===== src/rtl/vga_timing_pkg.sv =====
// rtl/vga_timing_pkg.sv - default 640x480@60 VGA timing constants shared by sync and sprite stages
package vga_timing_pkg;

   localparam int POS_W = 10;

   localparam int H_ACTIVE = 640;
   localparam int H_FP     = 16;
   localparam int H_SYNC   = 96;
   localparam int H_BP     = 48;
   localparam int H_TOTAL  = H_ACTIVE + H_FP + H_SYNC + H_BP;

   localparam int V_ACTIVE = 480;
   localparam int V_FP     = 10;
   localparam int V_SYNC   = 2;
   localparam int V_BP     = 33;
   localparam int V_TOTAL  = V_ACTIVE + V_FP + V_SYNC + V_BP;

   // Inclusive unsigned window test on a raster coordinate.
   function automatic logic in_window(input logic [POS_W-1:0] pos,
                                      input logic [POS_W-1:0] lo,
                                      input logic [POS_W-1:0] hi);
      return (pos >= lo) && (pos <= hi);
   endfunction

endpackage


===== src/rtl/vga_sync_gen_if.sv =====
// rtl/vga_sync_gen_if.sv - raster timing bundle from the sync generator to pixel stages (o_frame_cnt with VGA_FRAME_CNT_EN)
interface vga_sync_gen_if;
   import vga_timing_pkg::*;

   logic             o_pix_stb;
   logic [POS_W-1:0] xx;
   logic [POS_W-1:0] yy;
   logic             aactive;
   logic             o_hsync;
   logic             o_vsync;
   logic             o_line_end;
   logic             o_frame_end;
`ifdef VGA_FRAME_CNT_EN
   logic [7:0]       o_frame_cnt;
`endif

   modport master (
      output o_pix_stb, xx, yy, aactive, o_hsync, o_vsync, o_line_end, o_frame_end
`ifdef VGA_FRAME_CNT_EN
      , output o_frame_cnt
`endif
   );

   modport slave (
      input o_pix_stb, xx, yy, aactive, o_hsync, o_vsync, o_line_end, o_frame_end
`ifdef VGA_FRAME_CNT_EN
      , input o_frame_cnt
`endif
   );

endinterface


===== src/rtl/pixel_strobe_gen.sv =====
// rtl/pixel_strobe_gen.sv - one-cycle enable every CLK_DIV clocks (pixel-rate strobe)
module pixel_strobe_gen #(
   parameter int CLK_DIV = 4
) (
   input  logic i_clk,
   input  logic i_rst_n,
   output logic o_stb
);

   localparam int             DIV_W    = $clog2(CLK_DIV);
   localparam logic [DIV_W-1:0] DIV_LAST = DIV_W'(CLK_DIV - 1);

   logic [DIV_W-1:0] div_cnt;

   always_ff @(posedge i_clk or negedge i_rst_n) begin
      if (!i_rst_n) begin
         div_cnt <= '0;
      end else if (div_cnt == DIV_LAST) begin
         div_cnt <= '0;
      end else begin
         div_cnt <= div_cnt + 1'b1;
      end
   end

   assign o_stb = (div_cnt == DIV_LAST);

endmodule


===== src/rtl/vga_sync_gen.sv =====
// rtl/vga_sync_gen.sv - VGA raster/sync generator; VGA_FRAME_CNT_EN adds an 8-bit frame counter
module vga_sync_gen
   import vga_timing_pkg::*;
#(
   parameter int CLK_DIV  = 4,
   parameter int H_ACTIVE = vga_timing_pkg::H_ACTIVE,
   parameter int H_FP     = vga_timing_pkg::H_FP,
   parameter int H_SYNC   = vga_timing_pkg::H_SYNC,
   parameter int H_BP     = vga_timing_pkg::H_BP,
   parameter int V_ACTIVE = vga_timing_pkg::V_ACTIVE,
   parameter int V_FP     = vga_timing_pkg::V_FP,
   parameter int V_SYNC   = vga_timing_pkg::V_SYNC,
   parameter int V_BP     = vga_timing_pkg::V_BP,
   parameter bit SYNC_POL = 1'b0
) (
   input  logic           i_clk,
   input  logic           i_rst_n,
   vga_sync_gen_if.master vid
);

   localparam int H_TOT = H_ACTIVE + H_FP + H_SYNC + H_BP;
   localparam int V_TOT = V_ACTIVE + V_FP + V_SYNC + V_BP;

   if (H_TOT > 1023 || V_TOT > 1023) begin : g_bad_totals
      $error("vga_sync_gen: timing totals exceed the 10-bit position range");
   end
   if (CLK_DIV < 2 || CLK_DIV > 16) begin : g_bad_div
      $error("vga_sync_gen: CLK_DIV outside 2..16");
   end

   localparam logic [POS_W-1:0] H_LAST     = POS_W'(H_TOT - 1);
   localparam logic [POS_W-1:0] V_LAST     = POS_W'(V_TOT - 1);
   localparam logic [POS_W-1:0] H_ACT      = POS_W'(H_ACTIVE);
   localparam logic [POS_W-1:0] V_ACT      = POS_W'(V_ACTIVE);
   localparam logic [POS_W-1:0] H_ACT_LAST = POS_W'(H_ACTIVE - 1);
   localparam logic [POS_W-1:0] V_ACT_LAST = POS_W'(V_ACTIVE - 1);
   localparam logic [POS_W-1:0] HS_LO      = POS_W'(H_ACTIVE + H_FP);
   localparam logic [POS_W-1:0] HS_HI      = POS_W'(H_ACTIVE + H_FP + H_SYNC - 1);
   localparam logic [POS_W-1:0] VS_LO      = POS_W'(V_ACTIVE + V_FP);
   localparam logic [POS_W-1:0] VS_HI      = POS_W'(V_ACTIVE + V_FP + V_SYNC - 1);

   logic             stb;
   logic [POS_W-1:0] h_cnt, v_cnt, h_nxt, v_nxt;
   logic             act_nxt, le_nxt, fe_nxt;

   pixel_strobe_gen #(.CLK_DIV(CLK_DIV)) u_pix_stb (
      .i_clk   (i_clk),
      .i_rst_n (i_rst_n),
      .o_stb   (stb)
   );

   // Outputs are decoded from the position the counters are about to take,
   // so the registered outputs and the counters land on the same edge.
   always_comb begin
      h_nxt = h_cnt + 1'b1;
      v_nxt = v_cnt;
      if (h_cnt == H_LAST) begin
         h_nxt = '0;
         v_nxt = (v_cnt == V_LAST) ? '0 : v_cnt + 1'b1;
      end
   end

   assign act_nxt = (h_nxt < H_ACT) && (v_nxt < V_ACT);
   assign le_nxt  = (h_nxt == H_ACT_LAST) && (v_nxt < V_ACT);
   assign fe_nxt  = le_nxt && (v_nxt == V_ACT_LAST);

   // Counters start at the last position so the first strobe lands on (0,0).
   always_ff @(posedge i_clk or negedge i_rst_n) begin
      if (!i_rst_n) begin
         h_cnt           <= H_LAST;
         v_cnt           <= V_LAST;
         vid.o_pix_stb   <= 1'b0;
         vid.xx          <= '0;
         vid.yy          <= '0;
         vid.aactive     <= 1'b0;
         vid.o_hsync     <= ~SYNC_POL;
         vid.o_vsync     <= ~SYNC_POL;
         vid.o_line_end  <= 1'b0;
         vid.o_frame_end <= 1'b0;
`ifdef VGA_FRAME_CNT_EN
         vid.o_frame_cnt <= '0;
`endif
      end else begin
         vid.o_pix_stb   <= stb;
         vid.o_line_end  <= stb && le_nxt;
         vid.o_frame_end <= stb && fe_nxt;
         if (stb) begin
            h_cnt       <= h_nxt;
            v_cnt       <= v_nxt;
            vid.xx      <= h_nxt;
            vid.yy      <= v_nxt;
            vid.aactive <= act_nxt;
            vid.o_hsync <= in_window(h_nxt, HS_LO, HS_HI) ? SYNC_POL : ~SYNC_POL;
            vid.o_vsync <= in_window(v_nxt, VS_LO, VS_HI) ? SYNC_POL : ~SYNC_POL;
`ifdef VGA_FRAME_CNT_EN
            if (fe_nxt) begin
               vid.o_frame_cnt <= vid.o_frame_cnt + 1'b1;
            end
`endif
         end
      end
   end

endmodule

===== src/flat_wrapper.sv =====
// flat-port wrapper written by rule: the top's interface ports become plain ports
module vga_sync_gen_flat import vga_timing_pkg::*;
#(
   parameter int CLK_DIV  = 4,
   parameter int H_ACTIVE = vga_timing_pkg::H_ACTIVE,
   parameter int H_FP     = vga_timing_pkg::H_FP,
   parameter int H_SYNC   = vga_timing_pkg::H_SYNC,
   parameter int H_BP     = vga_timing_pkg::H_BP,
   parameter int V_ACTIVE = vga_timing_pkg::V_ACTIVE,
   parameter int V_FP     = vga_timing_pkg::V_FP,
   parameter int V_SYNC   = vga_timing_pkg::V_SYNC,
   parameter int V_BP     = vga_timing_pkg::V_BP,
   parameter bit SYNC_POL = 1'b0
)
  (i_clk, i_rst_n, vid_o_pix_stb, vid_xx, vid_yy, vid_aactive, vid_o_hsync, vid_o_vsync, vid_o_line_end, vid_o_frame_end);
  vga_sync_gen_if vid_i ();
  input  logic i_clk;
  input  logic i_rst_n;
  output wire logic [$bits(vid_i.o_pix_stb)-1:0] vid_o_pix_stb;
  output wire logic [$bits(vid_i.xx)-1:0] vid_xx;
  output wire logic [$bits(vid_i.yy)-1:0] vid_yy;
  output wire logic [$bits(vid_i.aactive)-1:0] vid_aactive;
  output wire logic [$bits(vid_i.o_hsync)-1:0] vid_o_hsync;
  output wire logic [$bits(vid_i.o_vsync)-1:0] vid_o_vsync;
  output wire logic [$bits(vid_i.o_line_end)-1:0] vid_o_line_end;
  output wire logic [$bits(vid_i.o_frame_end)-1:0] vid_o_frame_end;
  assign vid_o_pix_stb = vid_i.o_pix_stb;
  assign vid_xx = vid_i.xx;
  assign vid_yy = vid_i.yy;
  assign vid_aactive = vid_i.aactive;
  assign vid_o_hsync = vid_i.o_hsync;
  assign vid_o_vsync = vid_i.o_vsync;
  assign vid_o_line_end = vid_i.o_line_end;
  assign vid_o_frame_end = vid_i.o_frame_end;
  vga_sync_gen #(.CLK_DIV(CLK_DIV), .H_ACTIVE(H_ACTIVE), .H_FP(H_FP), .H_SYNC(H_SYNC), .H_BP(H_BP), .V_ACTIVE(V_ACTIVE), .V_FP(V_FP), .V_SYNC(V_SYNC), .V_BP(V_BP), .SYNC_POL(SYNC_POL)) u_core (.i_clk(i_clk), .i_rst_n(i_rst_n), .vid(vid_i));
endmodule

===== config.mk =====
export PLATFORM = ihp-sg13g2
export DESIGN_NAME = vga_sync_gen_flat
export DESIGN_NICKNAME = d
export VERILOG_FILES = /design/src/rtl/vga_timing_pkg.sv /design/src/rtl/vga_sync_gen_if.sv /design/src/rtl/pixel_strobe_gen.sv /design/src/rtl/vga_sync_gen.sv /design/src/flat_wrapper.sv
export SDC_FILE = /design/constraint.sdc
export NUM_CORES = 1
export LEC_CHECK = 0
export ABC_AREA = 1
export BUFFER_PORTS_ARGS = -buffer_cell sg13g2_buf_2
export CORE_UTILIZATION = 55
export DETAILED_ROUTE_END_ITERATION = 7
export PLACE_DENSITY = 0.78
export SKIP_LAST_GASP = 1
export SLEW_MARGIN = 20
export SYNTH_ARGS = -nofsm -noshare
export SYNTH_HDL_FRONTEND = slang
export SYNTH_SLANG_ARGS = --single-unit

===== constraint.sdc =====
create_clock -name i_clk -period 2.7 [get_ports i_clk]
set_input_delay 0.405 -clock i_clk [delete_from_list [all_inputs] [get_ports i_clk]]
set_output_delay 0.405 -clock i_clk [all_outputs]
set_load 0.02 [all_outputs]

* Word level (Yosys, flattened, before mapping) *
Cells that the tools add are included.

operators by class
  $add $sub $neg = 3
  magnitude comparators = 6
  mux-type cells = 6
  reduce and logical (&&, ||, !) cells = 7
  equal/unequal tests = 5

operator list
  operator               count
  $eq 10x10->1 const B   3
  $mux 10                3
  $add 10x1->10 const B  2
  $eq 10x9->1 const B    1
  $ge 10x10->1 const B   1
  $ge 10x9->1 const B    1
  $le 10x10->1 const B   1
  $le 10x9->1 const B    1
  $lt 10x10->1 const B   1
  $lt 10x9->1 const B    1
  $logic_and 1x1->1      7
  $add 2x1->2 const B    1
  $eq 2x2->1 const B     1
  $mux 1                 2
  $mux 2                 1

storage, ports and cells
  logic and storage cells = 38
  input port bits = 2
  output and inout port bits = 26
  bits in registers = 48

* Logic depth before layout (Yosys ltp) *
Gate-level depths: netlist of run 1.

  word-level depth = 7
  mapped depth = 11
  mapped depth without buffers = 11

* Cells and area by module *
From an unflattened synthesis of run 1, not the netlist that was laid out.

unflattened totals
  cell total of the unflattened synthesis = 224
  area, all modules = 3429.2 um^2

modules (own cells, without submodules)
  module            instances  area each (um^2)  cells an instance
  vga_sync_gen      1          3298.6            218
  pixel_strobe_gen  1          130.6             6

* Worst setup path after synthesis of run 1 *
No wires, ideal clock.

  kind = reg-to-reg
  start = reg u_core.h_cnt[0]
  end = reg u_core.vid.o_frame_end (netlist name)
  path buffers = 0
  setup slack = 1.494 ns
  cell stages (with the launch flop) = 10
  setup time = 0.123 ns
  arrival time = 1.083 ns
  required time = 2.577 ns
  cells stage by stage = dfrbpq_1 > nor2_2 > nand2_2 > nor3_2 > nand4_1 > nand2_2 > nand2_1 > nor2_1 > nand4_1 > nor2_1

on the way
  longest elaborated chain between the ends = 6
  elaborated cells on any way between the ends = 10
  those cells by class = add/sub: 1; order compare: 1; eq/ne: 3; mux: 2; reduce/logical: 3

ends and longest elaborated chain
  item                                                  RTL line                                source
  start, declared                                       vga_sync_gen.sv:43                      logic [POS_W-1:0] h_cnt, v_cnt, h_nxt, v_nxt;
  start signal, assigned                                vga_sync_gen.sv:88                      h_cnt <= h_nxt;
  $add 10x1->10 / $eq 10x10->1 (equally long branches)  vga_sync_gen.sv:55, vga_sync_gen.sv:57
  $mux 10                                               vga_sync_gen.sv:57                      if (h_cnt == H_LAST) begin
  $eq 10x10->1 / $lt 10x9->1 (equally long branches)    vga_sync_gen.sv:64                      assign le_nxt = (h_nxt == H_ACT_LAST) && (v_nxt < V_ACT);
  $logic_and 1x1->1                                     vga_sync_gen.sv:64
  $logic_and 1x1->1 (*)                                 vga_sync_gen.sv:65                      assign fe_nxt = le_nxt && (v_nxt == V_ACT_LAST);
  $logic_and 1x1->1 (*)                                 vga_sync_gen.sv:86                      vid.o_frame_end <= stb && fe_nxt;

Mark *: on every way between the ends. The rest lies on a longest branch, timed or not.
A chain may end at the register's enable or synchronous reset.

==> Implementation_results.wiki, run 1 <==
{| class="wikitable"
! Metric !! Value
|-
| Total routing usage reported by global routing || 6.69%
|-
| Critical hold path startpoint || u_core.u_pix_stb.div_cnt[0]
|-
| Sort of element at the start of the critical path || flop
|-
| Maximum capacitance violations || 0
|-
| Launch point of the worst path || u_core.vid.xx[7]
|-
| PostCTS Resize Cnt || 0
|-
| Clock tree from TritonCTS || built
|-
| CTS clock-pin slew for the worst setup and hold paths || 0.04 ns
|-
| Final period demand of the worst path || 1.46 ns
|-
| Layout Skew || 0.00511 ns
|-
| Routability Congestion || 0.457
|-
| Slew @ Worst Pin || 0.267 ns
|-
| Reg-to-Reg Start || u_core.vid.xx[7]
|-
| Average instance area after synthesis || 15.1 um^2
|-
| Setup Crit Path Kind || reg -> reg
|-
| Sequential standard cell area || 1860 um^2
|-
| Count of synthesis-stage warnings from yosys || 1
|-
| Share of the yosys chip area belonging to registers || 53.2%
|-
| Number of cells after detailed placement || 254
|-
| Final period utilization || 54.1%
|-
| Setup violations, final || 0
|-
| Total wire length || 5.58 mm
|-
| Total of fill cells in the finished design || 337
|-
| Number of nets with antenna violations after detailed routing || 0
|-
| Clk sink count || 38
|-
| Max VDD drop || 2.34 mV
|-
| Hold buffer count at cts || 0
|-
| Hold Crit Class || reg -> reg
|-
| RSZ-0062 raised after global routing || no
|-
| Post-CTS repair timing setup buffer count || 0
|-
| Vias after detailed routing || 1521
|-
| Final setup TNS || 0 ns
|-
| Tightest slew margin relative to the limit || 89.4%
|-
| CTS buffer count || 9
|-
| Number of cells produced by synthesis || 232
|-
| Chip height || 115 um
|-
| Number of antenna cells inserted || 0
|-
| Count of distinct cell types in the synthesized netlist || 22
|-
| Die footprint || 13200 um^2
|-
| Skew-Pair Late Insertion Delay || 0.23 ns
|-
| Initial Utilization || 58.5%
|-
| Fmax || 0.684 GHz
|-
| Port buffer count || 27
|-
| Final HPWL from detailed placement || 4.34 mm
|-
| Final cell count without fillers || 265
|-
| H-tree Lvls || 3
|-
| Slack of the critical path || 1.24 ns
|-
| Die width || 115 um
|-
| First DRT Iteration DRCs || 106
|-
| Average wire per standard cell || 21.0 um
|-
| Number of antenna violations at the first check in global routing || 0
|-
| Area occupied by multi-input gates || 1340 um^2
|-
| Synth Cell Area || 3500 um^2
|-
| CTS Buffer Depth || 2
|-
| Placeable core region || 5990 um^2
|-
| Floorplan row count || 20
|-
| Peak fanout along the critical path || 6
|-
| Number of nets in the final layout || 267
|-
| Number of failing hold endpoints at the final stage || 0
|-
| Static leakage power || 147 nW
|-
| Total global routing overflow || 0
|-
| Endpoint kind of the worst setup timing path || flop
|-
| Status || finished, final reports clean
|-
| Pwr per Cell Area || 258 nW/um^2
|-
| Tapcell count || 0
|-
| Maximum number of pins on one net before global-route repair || 9
|-
| Required time at the worst-slack endpoint || 2.80 ns
|-
| Pre-CTS worst setup slack || 1.26 ns
|-
| Register bit count reported by yosys || 38
|-
| Number of top-level design ports || 28
|-
| Max-fanout violation count || 0
|-
| Synthesized net count || 234
|-
| Utilization after layout || 64.3%
|-
| Worst endpoint data arrival time || 1.57 ns
|-
| Pins Over Slew Limit || 0
|-
| Global-route wire length before repair || 9.50 mm
|-
| Root Buffer Master || sg13g2_buf_4
|-
| Fraction of layout cells with a size suffix above 1 || 15.8%
|-
| First-pass iteration count of the detailed router || 4
|-
| Layout Area Growth over Synthesis || 10.0%
|-
| Final routed DRC violation total || 0
|-
| Via-per-instance ratio || 5.74
|-
| Via count of the first global-routing pass || 1621
|}
[through the flow]
stage	hold WS (ns)	instance area, um^2	total power [mW]
detailed placement	0.262	3710	0.752
global placement	0.255	3710	0.752
finish	0.267	3850	0.992
CTS	0.273	3850	0.997
floorplan	0.246	3500	0.743
global route	0.292	3850	1.02
[cell usage after synthesis]
library cell      n  area share [%]
sg13g2_nor2_2     2            0.62
sg13g2_xnor2_1   10             4.1
sg13g2_nand2_2    2            0.62
sg13g2_a21o_1     7             2.5
sg13g2_inv_1     34             5.3
sg13g2_nor3_1     4             1.0
sg13g2_nand4_1    8             2.5
sg13g2_o21ai_1    5             1.3
sg13g2_nand3b_1   1            0.36
sg13g2_dfrbpq_1  38              53
sg13g2_nand2b_1   2            0.52
sg13g2_buf_1     16             3.3
sg13g2_nand3_1   15             3.9
sg13g2_nor2b_1    5             1.3
sg13g2_mux2_1     1            0.52
sg13g2_nor4_1     1            0.31
sg13g2_nand2_1   25             5.2
sg13g2_and2_1     1            0.26
sg13g2_nor3_2     2            0.93
sg13g2_xor2_1     1            0.41
sg13g2_nor2_1    33             6.8
sg13g2_a21oi_1   19             4.9
[layout make-up]
cell class              instances  share of cell area (%)
multi-input cells             144                    34.7
repair buffers                 38                    8.44
flip-flops and latches         38                    48.4
clock inverters                 2                   0.283
inverters                      34                    4.81
clock buffers                   9                    3.39
[state kept, by name, summed over array words and instances (netlist names)]
name                      flops
u_core.vid.o_hsync            1
u_core.vid.xx                10
u_core.vid.yy                10
u_core.vid.o_pix_stb          1
u_core.h_cnt                  7
u_core.vid.o_vsync            1
u_core.vid.o_line_end         1
u_core.v_cnt                  3
u_core.u_pix_stb.div_cnt      2
u_core.vid.aactive            1
u_core.vid.o_frame_end        1
[power breakdown]
part	switching (mW)	internal, mW
Clock	0.125	0.124
Combinational	0.00722	0.00148
Sequential	0	0.734
Total	0.132	0.860
[worst paths after layout]
path	end	slack, ns	depth (start not counted)
min in group asynchronous	u_core.h_cnt[1]	0.41	1
worst max-delay path	u_core.vid.o_frame_end	1.24	9
worst min-delay path	u_core.u_pix_stb.div_cnt[0]	0.27	1
worst min register to register	u_core.u_pix_stb.div_cnt[0]	0.27	1
max in group asynchronous	u_core.vid.yy[4]	1.80	3
worst max register to register	u_core.vid.o_frame_end	1.24	9
[logic make-up after synthesis]
group,count (synthesis),synth area share [%]
mux,1,0.518
simple gates,101,24.4
flops,38,53.2
xor+xnor,11,4.56
buf+inv,50,8.61
compound gates,31,8.76
[metal layers]
layer / wire length [um] / vias to the layer above / track usage (%)
Metal5: 0 / - / 0
Metal4: 142 / 0 / 0.147
Metal3: 2400 / 23 / 10.2
Metal2: 3030 / 665 / 17.3
Metal1: - / 833 / -
[layout by cell type, fill, tap and decap left out]
master and n:
sg13g2_nand2_2 2, sg13g2_nor2b_1 5, sg13g2_nor3_1 4, sg13g2_and2_1 1, sg13g2_o21ai_1 5, sg13g2_nor4_1 1, sg13g2_buf_4 9, sg13g2_nand2b_1 2
sg13g2_nand2_1 25, sg13g2_nand3_1 15, sg13g2_nand3b_1 1, sg13g2_inv_1 36, sg13g2_buf_2 27, sg13g2_xor2_1 1, sg13g2_nand4_1 8, sg13g2_nor3_2 2
sg13g2_buf_1 11, sg13g2_dfrbpq_1 38, sg13g2_a21oi_1 19, sg13g2_xnor2_1 10, sg13g2_mux2_1 1, sg13g2_a21o_1 7, sg13g2_nor2_1 33, sg13g2_nor2_2 2
[critical path, stage by stage (launching register included)]
cell,delay [ns]
sg13g2_dfrbpq_1,0.23
sg13g2_nor2_1,0.10
sg13g2_nand3_1,0.15
sg13g2_nor3_2,0.17
sg13g2_nand4_1,0.28
sg13g2_nand2_2,0.09
sg13g2_nand2_1,0.07
sg13g2_nor2_1,0.07
sg13g2_nand4_1,0.10
sg13g2_nor2_1,0.08
No activity file was read; power rests on OpenSTA's default activity.
==> run 2, diff against run 1 <==
clock period = 1.45 ns   (was 2.7 ns; I/O delays follow)
==> Implementation_results.wiki, run 2 (same netlist as run 1, synthesis figures left out) <==
{| class="wikitable"
! Metric !! Value
|-
| CTS clock-pin slew for the worst setup and hold paths || 0.04 ns (about the same)
|-
| Total of fill cells in the finished design || 303 (-10%)
|-
| CTS Buffer Depth || 2 (unchanged)
|-
| Final routed DRC violation total || 0 (unchanged)
|-
| Area after DPL || 3780 um^2 (+2.0%)
|-
| Tightest slew margin relative to the limit || 91.3% (+1.9 points)
|-
| Port buffer count || 27 (unchanged)
|-
| Logic depth of the worst setup path including buffers || 10 (+1)
|-
| CTS buffer count || 9 (unchanged)
|-
| H-tree Lvls || 3 (unchanged)
|-
| Sort of element at the start of the critical path || flop
|-
| Peak fanout along the critical path || 5 (-1)
|-
| Slew @ Worst Pin || 0.218 ns (-0.0488 ns)
|-
| Via-per-instance ratio || 5.66 (-1.4%)
|-
| Die footprint || 13200 um^2 (unchanged)
|-
| Utilization after layout || 69.5% (+5.2 points)
|-
| Root Buffer Master || sg13g2_buf_4
|-
| Pwr per Cell Area || 442 nW/um^2 (+71%)
|-
| Hold Crit Class || in -> async
|-
| Vias after detailed routing || 1692 (+11%)
|-
| Maximum capacitance violations || 0 (unchanged)
|-
| Max VDD drop || 3.96 mV (+69%)
|-
| Number of antenna cells inserted || 0 (unchanged)
|-
| Delay contributed by the slowest stage of the critical path || 0.21 ns (-0.07 ns)
|-
| Status || finished, final reports clean
|-
| Via count of the first global-routing pass || 1588 (-2.0%)
|-
| Number of failing hold endpoints at the final stage || 0 (unchanged)
|-
| Fmax || 0.704 GHz (+2.9%)
|-
| Initial Utilization || 58.5% (unchanged)
|-
| Maximum number of pins on one net before global-route repair || 9 (unchanged)
|-
| Global-route wire length before repair || 9.10 mm (-4.3%)
|-
| Setup violations, final || 0 (unchanged)
|-
| Routability Congestion || 0.456 (-0.15%)
|-
| Clk sink count || 38 (unchanged)
|-
| Chip height || 115 um (unchanged)
|-
| Minimum setup slack among reg-to-reg paths || 0.03 ns (-1.21 ns)
|-
| Endpoint of the worst-slack reg-to-reg timing path || u_core.vid.o_frame_end
|-
| Family of cells with the greatest summed delay on the critical path || simple AND/OR/NAND/NOR gates
|-
| Endpoint kind of the worst setup timing path || flop
|-
| Placeable core region || 5990 um^2 (unchanged)
|-
| Number of cells after detailed placement || 264 (+3.9%)
|-
| Max-fanout violation count || 0 (unchanged)
|-
| Largest registers in the final layout || u_core.vid.xx x10, u_core.vid.yy x10, u_core.h_cnt x7
|-
| Final period demand of the worst path || 1.42 ns (-0.0407 ns)
|-
| Number of antenna violations at the first check in global routing || 0 (unchanged)
|-
| Cell depth of the worst flop-to-flop path || 10 (+1)
|-
| Fraction of layout cells with a size suffix above 1 || 21.4% (+5.6 points)
|-
| Most frequent cells in the layout || sg13g2_buf_1, sg13g2_inv_1, sg13g2_dfrbpq_1, sg13g2_buf_2, sg13g2_nor2_1
|-
| Number of top-level design ports || 28 (unchanged)
|-
| RSZ-0062 raised after global routing || yes
|-
| Number of nets with antenna violations after detailed routing || 0 (unchanged)
|-
| Pins Over Slew Limit || 0 (unchanged)
|-
| Clock tree from TritonCTS || built
|-
| Most common cell after layout, fill and taps aside || sg13g2_buf_1
|-
| Setup Crit Path Kind || reg -> reg
|-
| Tapcell count || 0 (unchanged)
|-
| CP bufs+invs || 1 (+1)
|-
| Floorplan row count || 20 (unchanged)
|-
| Final HPWL from detailed placement || 4.28 mm (-1.3%)
|-
| Series of cell instances along the critical path || nor2_2 > nand3_1 > nor3_2 > nand4_1 > buf_1 > nand2_2 > nand2_1 > nor2_2 > nand4_1 > nor2_1
|-
| Highest-delay cell along the critical path || sg13g2_dfrbpq_2
|-
| Static leakage power || 133 nW (-9.0%)
|-
| Layout Skew || 0.00629 ns (+0.00118 ns)
|-
| Launch point of the worst path || u_core.vid.xx[7]
|-
| Total routing usage reported by global routing || 6.33% (-0.36 points)
|-
| First-pass iteration count of the detailed router || 4 (unchanged)
|-
| Skew-Pair Late Insertion Delay || 0.22 ns (about the same)
|-
| Average wire per standard cell || 19.7 um (-6.3%)
|-
| First DRT Iteration DRCs || 131 (+24%)
|-
| Total wire length || 5.90 mm (+5.8%)
|-
| Number of nets in the final layout || 301 (+13%)
|-
| Worst endpoint data arrival time || 1.52 ns (-0.05 ns)
|-
| Reg-to-Reg Start || u_core.vid.xx[7]
|-
| Design Area, Final || 4160 um^2 (+8.2%)
|-
| Final cell count without fillers || 299 (+13%)
|-
| Die width || 115 um (unchanged)
|-
| Total global routing overflow || 0 (unchanged)
|-
| Required time at the worst-slack endpoint || 1.55 ns (-1.25 ns)
|-
| Layout Area Growth over Synthesis || 19.0%
|-
| Final period utilization || 97.9% (+44 points)
|}
==> run 2: changes by cell type in the layout (fill, tap and decap cells not counted), sizes merged <==
cell,previous run,this run
buf,47,81
==> run 2: worst max-delay path by stage <==
stage                                         to  slack [ns]
after floorplan           u_core.vid.o_frame_end        0.24
after global placement        u_core.vid.o_vsync        0.03
after detailed placement      u_core.vid.o_vsync        0.01
after CTS                 u_core.vid.o_frame_end        0.02
after global routing      u_core.vid.o_frame_end       -0.11
final                     u_core.vid.o_frame_end        0.03
==> run 2: power by group <==
part	switching [mW]	internal [mW]
Sequential	0	1.37
Clock	0.224	0.231
Combinational	0.0135	0.00316
Total	0.237	1.60
==> run 2: metal layers <==
layer	up-vias	track usage, %	wire, um
Metal5	-	0	0
Metal2	761	16.5	3200
Metal1	899	-	-
Metal4	0	0	206
Metal3	32	9.62	2490
==> run 2: stage by stage <==
step | total power, mW | setup WS [ns] | TNS [ns] | hold slack (ns)
finish | 1.84 | 0.0298 | 0 | 0.230
CTS | 1.85 | 0.0207 | 0 | 0.226
floorplan | 1.38 | 0.244 | 0 | 0.246
global route | 1.89 | -0.114 | -0.447 | 0.220
detailed placement | 1.40 | 0.0113 | 0 | 0.262
global placement | 1.40 | 0.0265 | 0 | 0.256
==> run 2: timing repair <==
action | in CTS | in global routing
pin swaps | 0 | 18
hold buffers | 0 | 0
gates cloned | 0 | 0
resized for setup | 1 | 21
setup buffers | 0 | 24
endpoints found under the setup margin | 1 | 10
==> run 2: cell type report <==
| type | instances | area (um^2) | area share (%) |
|---|---|---|---|
| sequential | 38 | 1870 | 45.0 |
| multi-input combinational | 144 | 1390 | 33.3 |
| clock buffer | 9 | 131 | 3.14 |
| inverter | 34 | 185 | 4.44 |
| clock inverter | 2 | 10.9 | 0.261 |
| timing repair buffer | 72 | 575 | 13.8 |
==> run 2: worst register-to-register path: cells and delay by family (launching register included) <==
family,cells,stage delay [ns]
buf+inv,1,0.12
flops,1,0.21
simple gates,9,0.96
